$ cat src/rtl/ecc_scrubber_8bit.sv
// ---------------------------------------------------------------------------
// ecc_scrubber_8bit
//
// Background scrubber for the port-B side of the 8-13 soft ECC RAM. While the
// host leaves the port idle, it walks every address and reads back the decoded
// word and its error status. A single-bit (corrected) error is written back
// with the corrected data, so that a second upset cannot turn it into an
// uncorrectable word. Corrected and fatal events are counted, and the
// address of the most recent fatal word is recorded.
//
// Ports
//   i_clk               clock
//   i_rst               synchronous active-high reset
//   i_scrub_en          level; high allows scrubbing
//   i_host_req          host wants the RAM port; scrubber yields
//   o_mem_address       RAM port address (scan pointer)
//   o_mem_wren          RAM port write enable (high only in WB)
//   o_mem_data          RAM write data (corrected word, pre-encode)
//   i_mem_q             decoded RAM read data
//   i_mem_err           [0] no_err, [1] err_corrected, [2] err_fatal
//   o_scrub_active      scrubber owns the port (any state except IDLE/GAP)
//   o_sweep_done        one-cycle pulse when the last address completes
//   o_corrected_count   saturating count of corrected words
//   o_fatal_count       saturating count of fatal words
//   o_fatal_flag        sticky fatal indicator, cleared only by reset
//   o_last_fatal_addr   address of the most recent fatal word
// ---------------------------------------------------------------------------
module ecc_scrubber_8bit #(
    parameter int  NUM_WORDS  = 512,
    parameter int  RD_LATENCY = 4,
    parameter int  GAP_CYCLES = 1024,
    localparam int ADDR_WIDTH = (NUM_WORDS > 2) ? $clog2(NUM_WORDS) : 1
) (
    input  logic                  i_clk,
    input  logic                  i_rst,
    input  logic                  i_scrub_en,
    input  logic                  i_host_req,
    output logic [ADDR_WIDTH-1:0] o_mem_address,
    output logic                  o_mem_wren,
    output logic [7:0]            o_mem_data,
    input  logic [7:0]            i_mem_q,
    input  logic [2:0]            i_mem_err,
    output logic                  o_scrub_active,
    output logic                  o_sweep_done,
    output logic [15:0]           o_corrected_count,
    output logic [15:0]           o_fatal_count,
    output logic                  o_fatal_flag,
    output logic [ADDR_WIDTH-1:0] o_last_fatal_addr
);

    localparam int GAP_W     = (GAP_CYCLES > 0) ? $clog2(GAP_CYCLES + 1) : 1;
    localparam int WAIT_W    = (RD_LATENCY > 1) ? $clog2(RD_LATENCY) : 1;
    localparam int WAIT_LAST = (RD_LATENCY > 1) ? RD_LATENCY - 2 : 0;
    localparam logic [ADDR_WIDTH-1:0] LAST_ADDR = ADDR_WIDTH'(NUM_WORDS - 1);

    typedef enum logic [2:0] {
        S_IDLE,
        S_GAP,
        S_READ,
        S_WAIT,
        S_EVAL,
        S_WB_SETUP,
        S_WB
    } state_t;

    state_t                r_state;
    logic [GAP_W-1:0]      r_gap_cnt;
    logic [WAIT_W-1:0]     r_wait_cnt;
    logic [ADDR_WIDTH-1:0] r_ptr;
    logic                  r_mem_wren;
    logic [7:0]            r_mem_data;
    logic                  r_scrub_active;
    logic                  r_sweep_done;
    logic [15:0]           r_corrected_count;
    logic [15:0]           r_fatal_count;
    logic                  r_fatal_flag;
    logic [ADDR_WIDTH-1:0] r_last_fatal_addr;

    logic w_err_fatal;
    logic w_err_corr;
    logic w_yield;
    logic w_word_done;

    // Status decode: fatal wins over corrected wins over no_err. An all-zero
    // status is not a legal code from the decoder, so it is treated as fatal.
    assign w_err_fatal = i_mem_err[2] || (i_mem_err == 3'b000);
    assign w_err_corr  = !w_err_fatal && i_mem_err[1];

    // Host activity before the write back is committed abandons the word; the
    // same address is re-read later so a host write is never overwritten with
    // stale data. Once in WB_SETUP the write back always completes.
    assign w_yield = i_host_req &&
                     ((r_state == S_READ) || (r_state == S_WAIT) || (r_state == S_EVAL));

    assign w_word_done = (r_state == S_WB) ||
                         ((r_state == S_EVAL) && !i_host_req && !w_err_corr);

    always_ff @(posedge i_clk) begin
        if (i_rst) begin
            r_state           <= S_IDLE;
            r_gap_cnt         <= '0;
            r_wait_cnt        <= '0;
            r_ptr             <= '0;
            r_mem_wren        <= 1'b0;
            r_mem_data        <= '0;
            r_scrub_active    <= 1'b0;
            r_sweep_done      <= 1'b0;
            r_corrected_count <= '0;
            r_fatal_count     <= '0;
            r_fatal_flag      <= 1'b0;
            r_last_fatal_addr <= '0;
        end else begin
            r_mem_wren   <= 1'b0;
            r_sweep_done <= 1'b0;

            case (r_state)
                S_IDLE: begin
                    if (i_scrub_en && !i_host_req) begin
                        r_state   <= S_GAP;
                        r_gap_cnt <= '0;
                    end
                end
                S_GAP: begin
                    if (!i_scrub_en) begin
                        r_state <= S_IDLE;
                    end else if (!i_host_req) begin
                        if (r_gap_cnt == GAP_W'(GAP_CYCLES)) begin
                            r_state        <= S_READ;
                            r_scrub_active <= 1'b1;
                        end else begin
                            r_gap_cnt <= r_gap_cnt + 1'b1;
                        end
                    end
                end
                S_READ: begin
                    if (!i_host_req) begin
                        if (RD_LATENCY == 1) begin
                            r_state <= S_EVAL;
                        end else begin
                            r_state    <= S_WAIT;
                            r_wait_cnt <= '0;
                        end
                    end
                end
                S_WAIT: begin
                    if (!i_host_req) begin
                        if (r_wait_cnt == WAIT_W'(WAIT_LAST)) begin
                            r_state <= S_EVAL;
                        end else begin
                            r_wait_cnt <= r_wait_cnt + 1'b1;
                        end
                    end
                end
                S_EVAL: begin
                    if (!i_host_req) begin
                        if (w_err_fatal) begin
                            if (r_fatal_count != 16'hFFFF) begin
                                r_fatal_count <= r_fatal_count + 16'd1;
                            end
                            r_fatal_flag      <= 1'b1;
                            r_last_fatal_addr <= r_ptr;
                        end else if (w_err_corr) begin
                            r_mem_data <= i_mem_q;
                            r_state    <= S_WB_SETUP;
                        end
                    end
                end
                S_WB_SETUP: begin
                    // Write data is already stable; the RAM registers it one
                    // cycle ahead of address/wren.
                    r_state    <= S_WB;
                    r_mem_wren <= 1'b1;
                end
                S_WB: begin
                    if (r_corrected_count != 16'hFFFF) begin
                        r_corrected_count <= r_corrected_count + 16'd1;
                    end
                end
                default: begin
                    r_state <= S_IDLE;
                end
            endcase

            if (w_yield) begin
                r_state        <= S_GAP;
                r_gap_cnt      <= '0;
                r_scrub_active <= 1'b0;
            end

            if (w_word_done) begin
                if (r_ptr == LAST_ADDR) begin
                    r_ptr        <= '0;
                    r_sweep_done <= 1'b1;
                end else begin
                    r_ptr <= r_ptr + 1'b1;
                end
                r_scrub_active <= 1'b0;
                r_gap_cnt      <= '0;
                r_state        <= i_scrub_en ? S_GAP : S_IDLE;
            end
        end
    end

    assign o_mem_address     = r_ptr;
    assign o_mem_wren        = r_mem_wren;
    assign o_mem_data        = r_mem_data;
    assign o_scrub_active    = r_scrub_active;
    assign o_sweep_done      = r_sweep_done;
    assign o_corrected_count = r_corrected_count;
    assign o_fatal_count     = r_fatal_count;
    assign o_fatal_flag      = r_fatal_flag;
    assign o_last_fatal_addr = r_last_fatal_addr;

endmodule

$ cat config.mk
export PLATFORM = ihp-sg13g2
export DESIGN_NAME = ecc_scrubber_8bit
export DESIGN_NICKNAME = d
export VERILOG_FILES = /design/src/rtl/ecc_scrubber_8bit.sv
export SDC_FILE = /design/constraint.sdc
export NUM_CORES = 1
export LEC_CHECK = 0
export BUFFER_PORTS_ARGS = -buffer_cell sg13g2_buf_2
export CAP_MARGIN = 20
export CORE_ASPECT_RATIO = 2
export CORE_MARGIN = 20
export CORE_UTILIZATION = 60
export CTS_BUF_LIST = sg13g2_buf_8 sg13g2_buf_16
export DETAILED_ROUTE_END_ITERATION = 8
export HOLD_SLACK_MARGIN = 0.1
export PLACE_DENSITY_LB_ADDON = 0.12
export SLEW_MARGIN = 20
export SYNTH_ARGS = -nofsm -noshare
export SYNTH_HDL_FRONTEND = slang
export SYNTH_SLANG_ARGS = --single-unit
$ cat constraint.sdc
create_clock -name i_clk -period 1.9 [get_ports i_clk]
set_input_delay 0.285 -clock i_clk [delete_from_list [all_inputs] [get_ports i_clk]]
set_output_delay 0.285 -clock i_clk [all_outputs]
set_load 0.05 [all_outputs]
==> results of run 1 <==
## Yosys cell counts (all sizes together)
library cell  instances
nor4                 13
and2                  8
or3                   2
a21oi                41
xnor2                12
nand2                54
nand2b                9
inv                  20
tiehi                 1
mux2                  5
a221oi                2
nor3                 19
o21ai                21
nand4                14
and3                  2
and4                  7
nor2b                14
dfrbpq               78
buf                  28
nand3                18
nand3b                3
or4                   1
a21o                  2
a22oi                 6
xor2                 12
or2                   5
nor2                 57
## kinds of logic after synthesis
group	after synthesis	synth area share (%)
AOI/OAI and AO/OA	72	9.25
xor gates and xnor gates	24	4.69
buffers and inverters	48	5.42
DFF	78	51.4
muxes	5	1.22
other	1	0.0977
and+or+nand+nor	226	27.9
## tightest hold or removal path, cell delays in order
cell and delay [ns]:
buf_2 0.06, nand2_1 0.03, a21oi_1 0.05
## flip-flops by register name, indices dropped and copies added (netlist names), 2 cells and up
register,flops
o_last_fatal_addr,9
r_wait_cnt,2
o_mem_data,8
r_state,3
o_corrected_count,16
o_mem_address,9
o_fatal_count,16
r_gap_cnt,11
## where the power goes
group | switching, mW | total (mW) | internal (mW)
clock network | 0.509 | 1.77 | 1.26
logic | 0.0652 | 0.0935 | 0.0282
registers | 0.00381 | 2.23 | 2.23
total | 0.578 | 4.09 | 3.52
## area by class of cell
cell class              instances  area, um2  area share [%]
flip-flops and latches         78       3820            41.0
clock buffers                  17        749            8.05
multi-input cells             327       3200            34.4
repair buffers                 97        846            9.08
inverters                      20        120            1.29
clock inverters                 2       10.9           0.117
tie cells                      78        566            6.08
## metrics by stage
| step | power, mW | cells | utilization (%) |
|---|---|---|---|
| 6_report | 4.09 | 619 | 78.7 |
| 5_1_grt | 4.19 | 619 | 78.7 |
| 4_1_cts | 4.11 | 619 | 78.7 |
| 3_5_place_dp | 2.34 | 600 | 72.3 |
| 3_3_place_gp | 2.34 | 600 | 72.3 |
| 2_1_floorplan | 2.32 | 531 | - |
## layer usage
metal,vias to the layer above,part of all wire [%],global-route usage (%)
Metal1,1861,-,-
Metal5,-,0.029,0
Metal4,2,5.0,0.462
Metal3,108,38,10.7
Metal2,1532,57,23.9
## worst paths after layout
path,end,cells past startpoint
setup / recovery,o_corrected_count[14],6
hold / removal,o_mem_data[6],3
setup reg to reg,o_corrected_count[14],6
hold reg to reg,o_scrub_active,2
==> flow_metrics.py, run 1 <==
metrics = {
    "layout": {
        "fillCellCount": 486,
        "fin_nets": 634,
        "area_growth_pct": 25.3,
        "layout_common_cells": "buf_2 (78), dfrbpq_1 (78), tiehi (78), nor2_1 (55), nand2_1 (54)",
        "drive_above_1_share_pct": 17.9,
        "antennaDiodeCount": 0,
        "fin_area_um2": 9310,
    },
    "outcome": {
        "violations": "fanout limit",
        "outcome": "finished with violations",
    },
    "place": {
        "portBuffers": 76,
        "finalWeightedCongestion": 0.544,
        "dp_hpwl_um": 10900,
        "placed_area_um2": 8550,
        "post-place-ws_ns": 0.442,
    },
    "cts": {
        "clk_pin_slew_ns": 0.03,
        "htree_levels": 4,
        "cts_sinks": 78,
        "cts_root_buf": "buf_8",
        "clock_latency_ns": 0.30,
        "cts_tree": "built",
        "cts_buffers": 17,
        "hold_buffers": 0,
        "cts_buffer_depth": 2,
        "cts_setup_buffers": 0,
        "ctsResizeCount": 0,
    },
    "sta": {
        "drv_fanout": 1,
        "tightestPinTransition_ns": 0.426,
        "period_minus_slack_ns": 1.48,
        "fin_ws_ns": 0.424,
        "fin_skew_ns": 0.0115,
        "fmax_ghz": 0.677,
        "setup_tns_ns": 0,
        "relSlewSlack_pct": 83.0,
        "fin_crit_sh_pct": 77.7,
        "setup_viol": 0,
        "rsz0062_at_grt": "no",
        "slew_viol_final": 0,
        "fin_hold_ws_ns": 0.165,
        "hold_viol": 0,
    },
    "hold_path": {
        "hold_class": "in2reg",
        "holdCritStartpoint": "i_mem_q[6]",
    },
    "setup_path": {
        "critPathTopFamily": "simple AND/OR/NAND/NOR gates",
        "end_kind": "flop",
        "arrival_ns": 1.65,
        "path_max_fanout": 7,
        "cp-startpoint": "r_state[2]",
        "cp.required_ns": 2.07,
        "r2r_setup_slack_ns": 0.42,
        "worstPathBufferInverterCount": 1,
        "worstReg2RegStart": "r_state[2]",
        "slowest_stage": "nand3b_1",
        "critPathMaxStageDelay_ns": 0.26,
        "cp-start-kind": "flop",
        "cp_cell_sequence": "buf_1, nand3b_1, nor3_2, and4_1, a21oi_1, nor2b_1",
        "path_class": "reg2reg",
    },
    "global_route": {
        "grt_max_degree": 17,
        "antenna_found_initial": 0,
        "grt-ovfl-total": 0,
        "grt_first_pass_wirelength_um": 21600,
        "grt_pass1_vias": 3347,
        "grt_usage_pct": 8.33,
    },
    "floorplan": {
        "dieHeight_um": 197,
        "die_w_um": 119,
        "start_util_pct": 62.8,
        "die-area_um2": 23400,
        "design.core.area_um2": 11800,
        "num_rows": 40,
        "pin_count": 77,
        "tap_cells": 0,
    },
    "route": {
        "num_vias": 3503,
        "wl_um": 13700,
        "metal2_length_um": 7840,
        "final_antenna_net_count": 0,
        "wl_metal3_um": 5200,
        "drc": 0,
        "metal4WireLength_um": 692,
        "dr.pass1.iters": 4,
        "avgViaCountPerCell": 5.66,
        "drtIter0Drc": 235,
        "post_drt_wl_per_cell_um": 22.2,
    },
    "synth": {
        "syn_area_um2": 7430,
        "ys_types": 36,
        "avgSynthCellArea_um2": 16.4,
        "synth-seq-area-share_pct": 51.4,
        "synth_top_cells_by_area": "dfrbpq_1 (51%), nor2_1 (5.4%), nand2_1 (5.3%)",
        "yosysTopAreaCellShare_pct": 51.4,
        "synthCells": 454,
        "ys_seq_elements": 78,
        "post-synth-top-area-cell": "dfrbpq_1",
        "yosys_warnings": 1,
    },
    "pwr": {
        "peakVddDrop_mv": 4.77,
        "p_leak_nw": 217,
        "p_per_area_nw_per_um2": 440,
    },
    "flow_run": {
        "max_cap_violations": 0,
    },
}
No activity file was read; power rests on OpenSTA's default activity.
==> inputs of run 2 (changes only) <==
- CORE_UTILIZATION: 60 -> 56
- clock period: 1.9 -> 1.5 ns (I/O delays scaled with it)
==> flow_metrics.py, run 2 (synthesis results as in run 1) <==
metrics = {
    "pwr": {
        "peakVddDrop_mv": 6.58,
        "p_leak_nw": 271,
        "switchingPower_mw": 0.745,
        "swShare_pct": 14.3,
        "seq_power_share_pct": 54.3,
        "cell_internal_pwr_mw": 4.46,
        "pwr-share-comb_pct": 2.4,
        "p_per_area_nw_per_um2": 553,
        "clkPwrFrac_pct": 43.3,
    },
    "hold_path": {
        "holdCritStartpoint": "i_mem_q[0]",
        "hold_path_depth": 3,
        "hold_class": "in2reg",
        "hold_end": "o_mem_data[0]",
    },
    "cts": {
        "cts_buffer_depth": 2,
        "clock_latency_ns": 0.29,
        "cts_root_buf": "buf_8",
        "cts_buffers": 17,
        "clk_pin_slew_ns": 0.03,
        "htree_levels": 4,
        "cts_sinks": 78,
        "cts_setup_buffers": 0,
        "cts_tree": "built",
    },
    "sta": {
        "rsz0062_at_grt": "no",
        "hold_viol": 0,
        "setup_viol": 0,
        "drv_fanout": 1,
        "fin_skew_ns": 0.00594,
        "tightestPinTransition_ns": 0.294,
        "setup_tns_ns": 0,
        "period_minus_slack_ns": 1.34,
        "relSlewSlack_pct": 88.3,
        "fin_ws_ns": 0.159,
        "slew_viol_final": 0,
        "fmax_ghz": 0.746,
        "fin_crit_sh_pct": 89.4,
    },
    "route": {
        "wl_metal3_um": 5170,
        "drc": 0,
        "final_antenna_net_count": 0,
        "dr.pass1.iters": 5,
        "drtIter0Drc": 229,
        "post_drt_wl_per_cell_um": 22.2,
        "num_vias": 3541,
        "metal2_length_um": 8170,
        "avgViaCountPerCell": 5.64,
        "wl_um": 13900,
        "metal4WireLength_um": 608,
    },
    "global_route": {
        "antenna_found_initial": 0,
        "grt_usage_pct": 8.01,
        "grt_pass1_vias": 3427,
        "grt-ovfl-total": 0,
        "grt_max_degree": 17,
        "grt_first_pass_wirelength_um": 22100,
    },
    "outcome": {
        "violations": "fanout limit",
        "outcome": "finished with violations",
    },
    "layout": {
        "area_growth_pct": 26.7,
        "drive_above_1_share_pct": 17.5,
        "antennaDiodeCount": 0,
        "fillCellCount": 592,
        "fin_nets": 643,
        "layout_common_cells": "dfrbpq_1 (78), tiehi (78), buf_2 (77), nor2_1 (55), nand2_1 (54)",
    },
    "setup_path": {
        "critPathMaxStageDelay_ns": 0.37,
        "cp_cell_sequence": "and2_1, nand4_1, or4_1, nor4_2, mux2_1",
        "path_class": "reg2reg",
        "arrival_ns": 1.52,
        "path_max_fanout": 8,
        "cp-start-kind": "flop",
        "reg2reg_to": "o_fatal_count[12]",
        "cp.required_ns": 1.68,
        "r2r_setup_slack_ns": 0.16,
        "slowest_stage": "or4_1",
        "worstReg2RegStart": "o_fatal_count[3]",
        "ff2ff_path_depth": 5,
        "end_kind": "flop",
    },
    "place": {
        "portBuffers": 76,
        "dp_hpwl_um": 11100,
        "finalWeightedCongestion": 0.515,
        "post-place-ws_ns": 0.149,
    },
    "floorplan": {
        "die-area_um2": 24600,
        "pin_count": 77,
        "num_rows": 42,
        "tap_cells": 0,
        "design.core.area_um2": 12900,
        "start_util_pct": 57.7,
        "dieHeight_um": 203,
        "die_w_um": 121,
    },
    "flow_run": {
        "max_cap_violations": 0,
    },
}
-- run 2: changes by cell type in the layout (fill, tap and decap cells not counted) --
cell | previous run | this run
buf_1 | 19 | 25
buf_2 | 78 | 77
dlygate4sd3_1 | 0 | 4
-- run 2: worst max-delay path by stage --
stage,from,to,slack (ns)
2_1_floorplan,o_fatal_count[2],o_fatal_count[12],0.08
3_3_place_gp,i_host_req,o_last_fatal_addr[1],0.19
3_5_place_dp,i_host_req,o_last_fatal_addr[1],0.15
4_1_cts,r_state[2],o_last_fatal_addr[1],0.16
5_1_grt,r_state[2],o_last_fatal_addr[4],0.05
6_report,o_fatal_count[3],o_fatal_count[12],0.16
-- run 2: final cells by class --
class | instances | area (um2) | area share [%]
sequential | 78 | 3820 | 40.6
multi-input combinational | 327 | 3200 | 34.0
timing repair buffer | 106 | 945 | 10.0
clock buffer | 17 | 749 | 7.96
tie | 78 | 566 | 6.02
inverter | 20 | 120 | 1.27
clock inverter | 2 | 10.9 | 0.116
-- run 2: stage by stage --
stage               std cells  hold WS, ns  instance area (um2)  power [mW]  utilization [%]
detailed placement        605        0.291                 8590        2.97             66.7
floorplan                 531        0.307                 7990        2.93                -
finish                    628        0.122                 9410        5.21             73.1
global placement          605        0.280                 8590        2.96             66.7
global route              628        0.100                 9410        5.33             73.1
CTS                       628        0.105                 9410        5.23             73.1
-- run 2: power by group through the flow --
stage                     Combinational (mW)  Sequential, mW  Clock [mW]
after floorplan                       0.0860            2.85           0
after global placement                 0.114            2.85           0
after detailed placement               0.116            2.85           0
after CTS                              0.123            2.83        2.28
after global routing                   0.143            2.82        2.37
final                                  0.127            2.83        2.25
-- run 2: what timing repair did --
| item | in CTS | in global routing |
|---|---|---|
| resized for setup | 0 | 0 |
| hold buffers | 4 | 0 |
| endpoints found under the setup margin | 0 | 0 |
| endpoints found under the hold margin | 4 | 0 |
-- run 2: metal layers --
layer / global-route usage, % / up-vias / part of all wire [%]
Metal1: - / 1880 / -
Metal2: 23.0 / 1563 / 59
Metal3: 10.2 / 98 / 37
Metal4: 0.0744 / 0 / 4.4
Metal5: 0 / - / 0
-- run 2: worst max-delay path, delay by kind of cell, from the launching register on --
kind / cells / cell delay (ns)
DFF: 1 / 0.21
muxes: 1 / 0.19
and+or+nand+nor: 4 / 0.82
==> inputs of run 3 (changes only) <==
- PLACE_DENSITY: unset -> 0.78
- PLACE_DENSITY_LB_ADDON: 0.12 -> unset
==> flow_metrics.py, run 3 (synthesis results as in run 1) <==
metrics = {
    "sta": {
        "drv_fanout": 1,
        "setup_tns_ns": 0,
        "relSlewSlack_pct": 86.0,
        "rsz0062_at_grt": "no",
        "fin_ws_ns": 0.139,
        "slew_viol_final": 0,
        "tightestPinTransition_ns": 0.352,
        "period_minus_slack_ns": 1.36,
        "fmax_ghz": 0.735,
        "hold_viol": 0,
        "fin_skew_ns": 0.00830,
        "fin_crit_sh_pct": 90.7,
        "setup_viol": 0,
    },
    "cts": {
        "cts_buffer_depth": 2,
        "clock_latency_ns": 0.29,
        "cts_buffers": 17,
        "htree_levels": 4,
        "cts_root_buf": "buf_8",
        "clk_pin_slew_ns": 0.03,
        "ctsResizeCount": 0,
        "hold_buffers": 5,
        "cts_setup_buffers": 0,
        "cts_sinks": 78,
        "cts_tree": "built",
    },
    "floorplan": {
        "num_rows": 42,
        "pin_count": 77,
        "tap_cells": 0,
        "die-area_um2": 24600,
        "design.core.area_um2": 12900,
        "start_util_pct": 57.7,
        "dieHeight_um": 203,
        "die_w_um": 121,
    },
    "setup_path": {
        "end_kind": "flop",
        "path_class": "reg2reg",
        "path_max_fanout": 7,
        "arrival_ns": 1.54,
        "cp-start-kind": "flop",
        "cp.required_ns": 1.68,
    },
    "route": {
        "avgViaCountPerCell": 5.62,
        "post_drt_wl_per_cell_um": 22.4,
        "final_antenna_net_count": 0,
        "wl_um": 14100,
        "drc": 0,
        "drtIter0Drc": 217,
        "num_vias": 3538,
        "dr.pass1.iters": 5,
    },
    "outcome": {
        "outcome": "finished with violations",
        "violations": "fanout limit",
    },
    "layout": {
        "fin_nets": 645,
        "area_growth_pct": 27.1,
        "fin_util_pct": 73.3,
        "layout_common_cells": "dfrbpq_1 (78), tiehi (78), buf_2 (76), nor2_1 (55), nand2_1 (54)",
        "drive_above_1_share_pct": 17.3,
        "fin_cells": 630,
        "antennaDiodeCount": 0,
    },
    "place": {
        "post-place-ws_ns": 0.151,
        "finalWeightedCongestion": 0.491,
        "dp_hpwl_um": 10900,
        "dp.cells": 605,
        "portBuffers": 76,
    },
    "global_route": {
        "grt_usage_pct": 8.11,
        "grt_max_degree": 17,
        "grt_first_pass_wirelength_um": 22300,
        "grt_pass1_vias": 3366,
        "grt-ovfl-total": 0,
        "antenna_found_initial": 0,
    },
    "pwr": {
        "p_per_area_nw_per_um2": 552,
        "p_total_mw": 5.21,
        "p_leak_nw": 266,
        "peakVddDrop_mv": 4.52,
    },
    "hold_path": {
        "hold_class": "in2reg",
    },
    "flow_run": {
        "max_cap_violations": 0,
    },
}
run 3: cell types whose count changed in the layout (fill, tap and decap cells not counted):
cell / previous run / this run
dlygate4sd3_1: 4 / 6
buf_1: 25 / 26
buf_2: 77 / 76
run 3: power by group:
| group | switching (mW) | internal, mW | total [mW] |
|---|---|---|---|
| logic | 0.0866 | 0.0446 | 0.131 |
| registers | 0.00378 | 2.82 | 2.83 |
| clock network | 0.655 | 1.60 | 2.25 |
| total | 0.746 | 4.46 | 5.21 |
run 3: path summary, 6_finish.rpt:
kind | start | end | slack [ns] | depth (start not counted)
max | r_state[2] | o_corrected_count[8] | 0.14 | 6
min | i_mem_q[5] | o_mem_data[5] | 0.12 | 3
max reg2reg | r_state[2] | o_corrected_count[8] | 0.14 | 6
min reg2reg | o_scrub_active | o_scrub_active | 0.28 | 2
run 3: layout make-up:
type	count	area (um2)
multi-input cells	327	3200
tie cells	78	566
inverters	20	120
repair buffers	108	976
clock inverters	2	10.9
flip-flops and latches	78	3820
clock buffers	17	749
fillers	598	3440
run 3: metrics by stage:
stage / area (um2) / hold WS [ns]
2_1_floorplan: 7990 / 0.307
3_5_place_dp: 8580 / 0.276
3_3_place_gp: 8580 / 0.276
4_1_cts: 9430 / 0.107
5_1_grt: 9440 / 0.110
6_report: 9440 / 0.117
run 3: metal layers:
layer | wire length, um | part of all wire [%] | track usage [%] | vias to the layer above
Metal3 | 5080 | 36 | 10.2 | 87
Metal2 | 8510 | 60 | 23.5 | 1569
Metal4 | 476 | 3.4 | 0 | 3
Metal5 | 36 | 0.26 | 0 | -
Metal1 | - | - | - | 1879
run 3: critical path, cell delays in order, from the launching register on:
cell and delay (ns):
dfrbpq_1 0.17, buf_1 0.14, nand3b_1 0.27, nor3_2 0.26, nand4_1 0.21, xnor2_1 0.10, and2_1 0.10
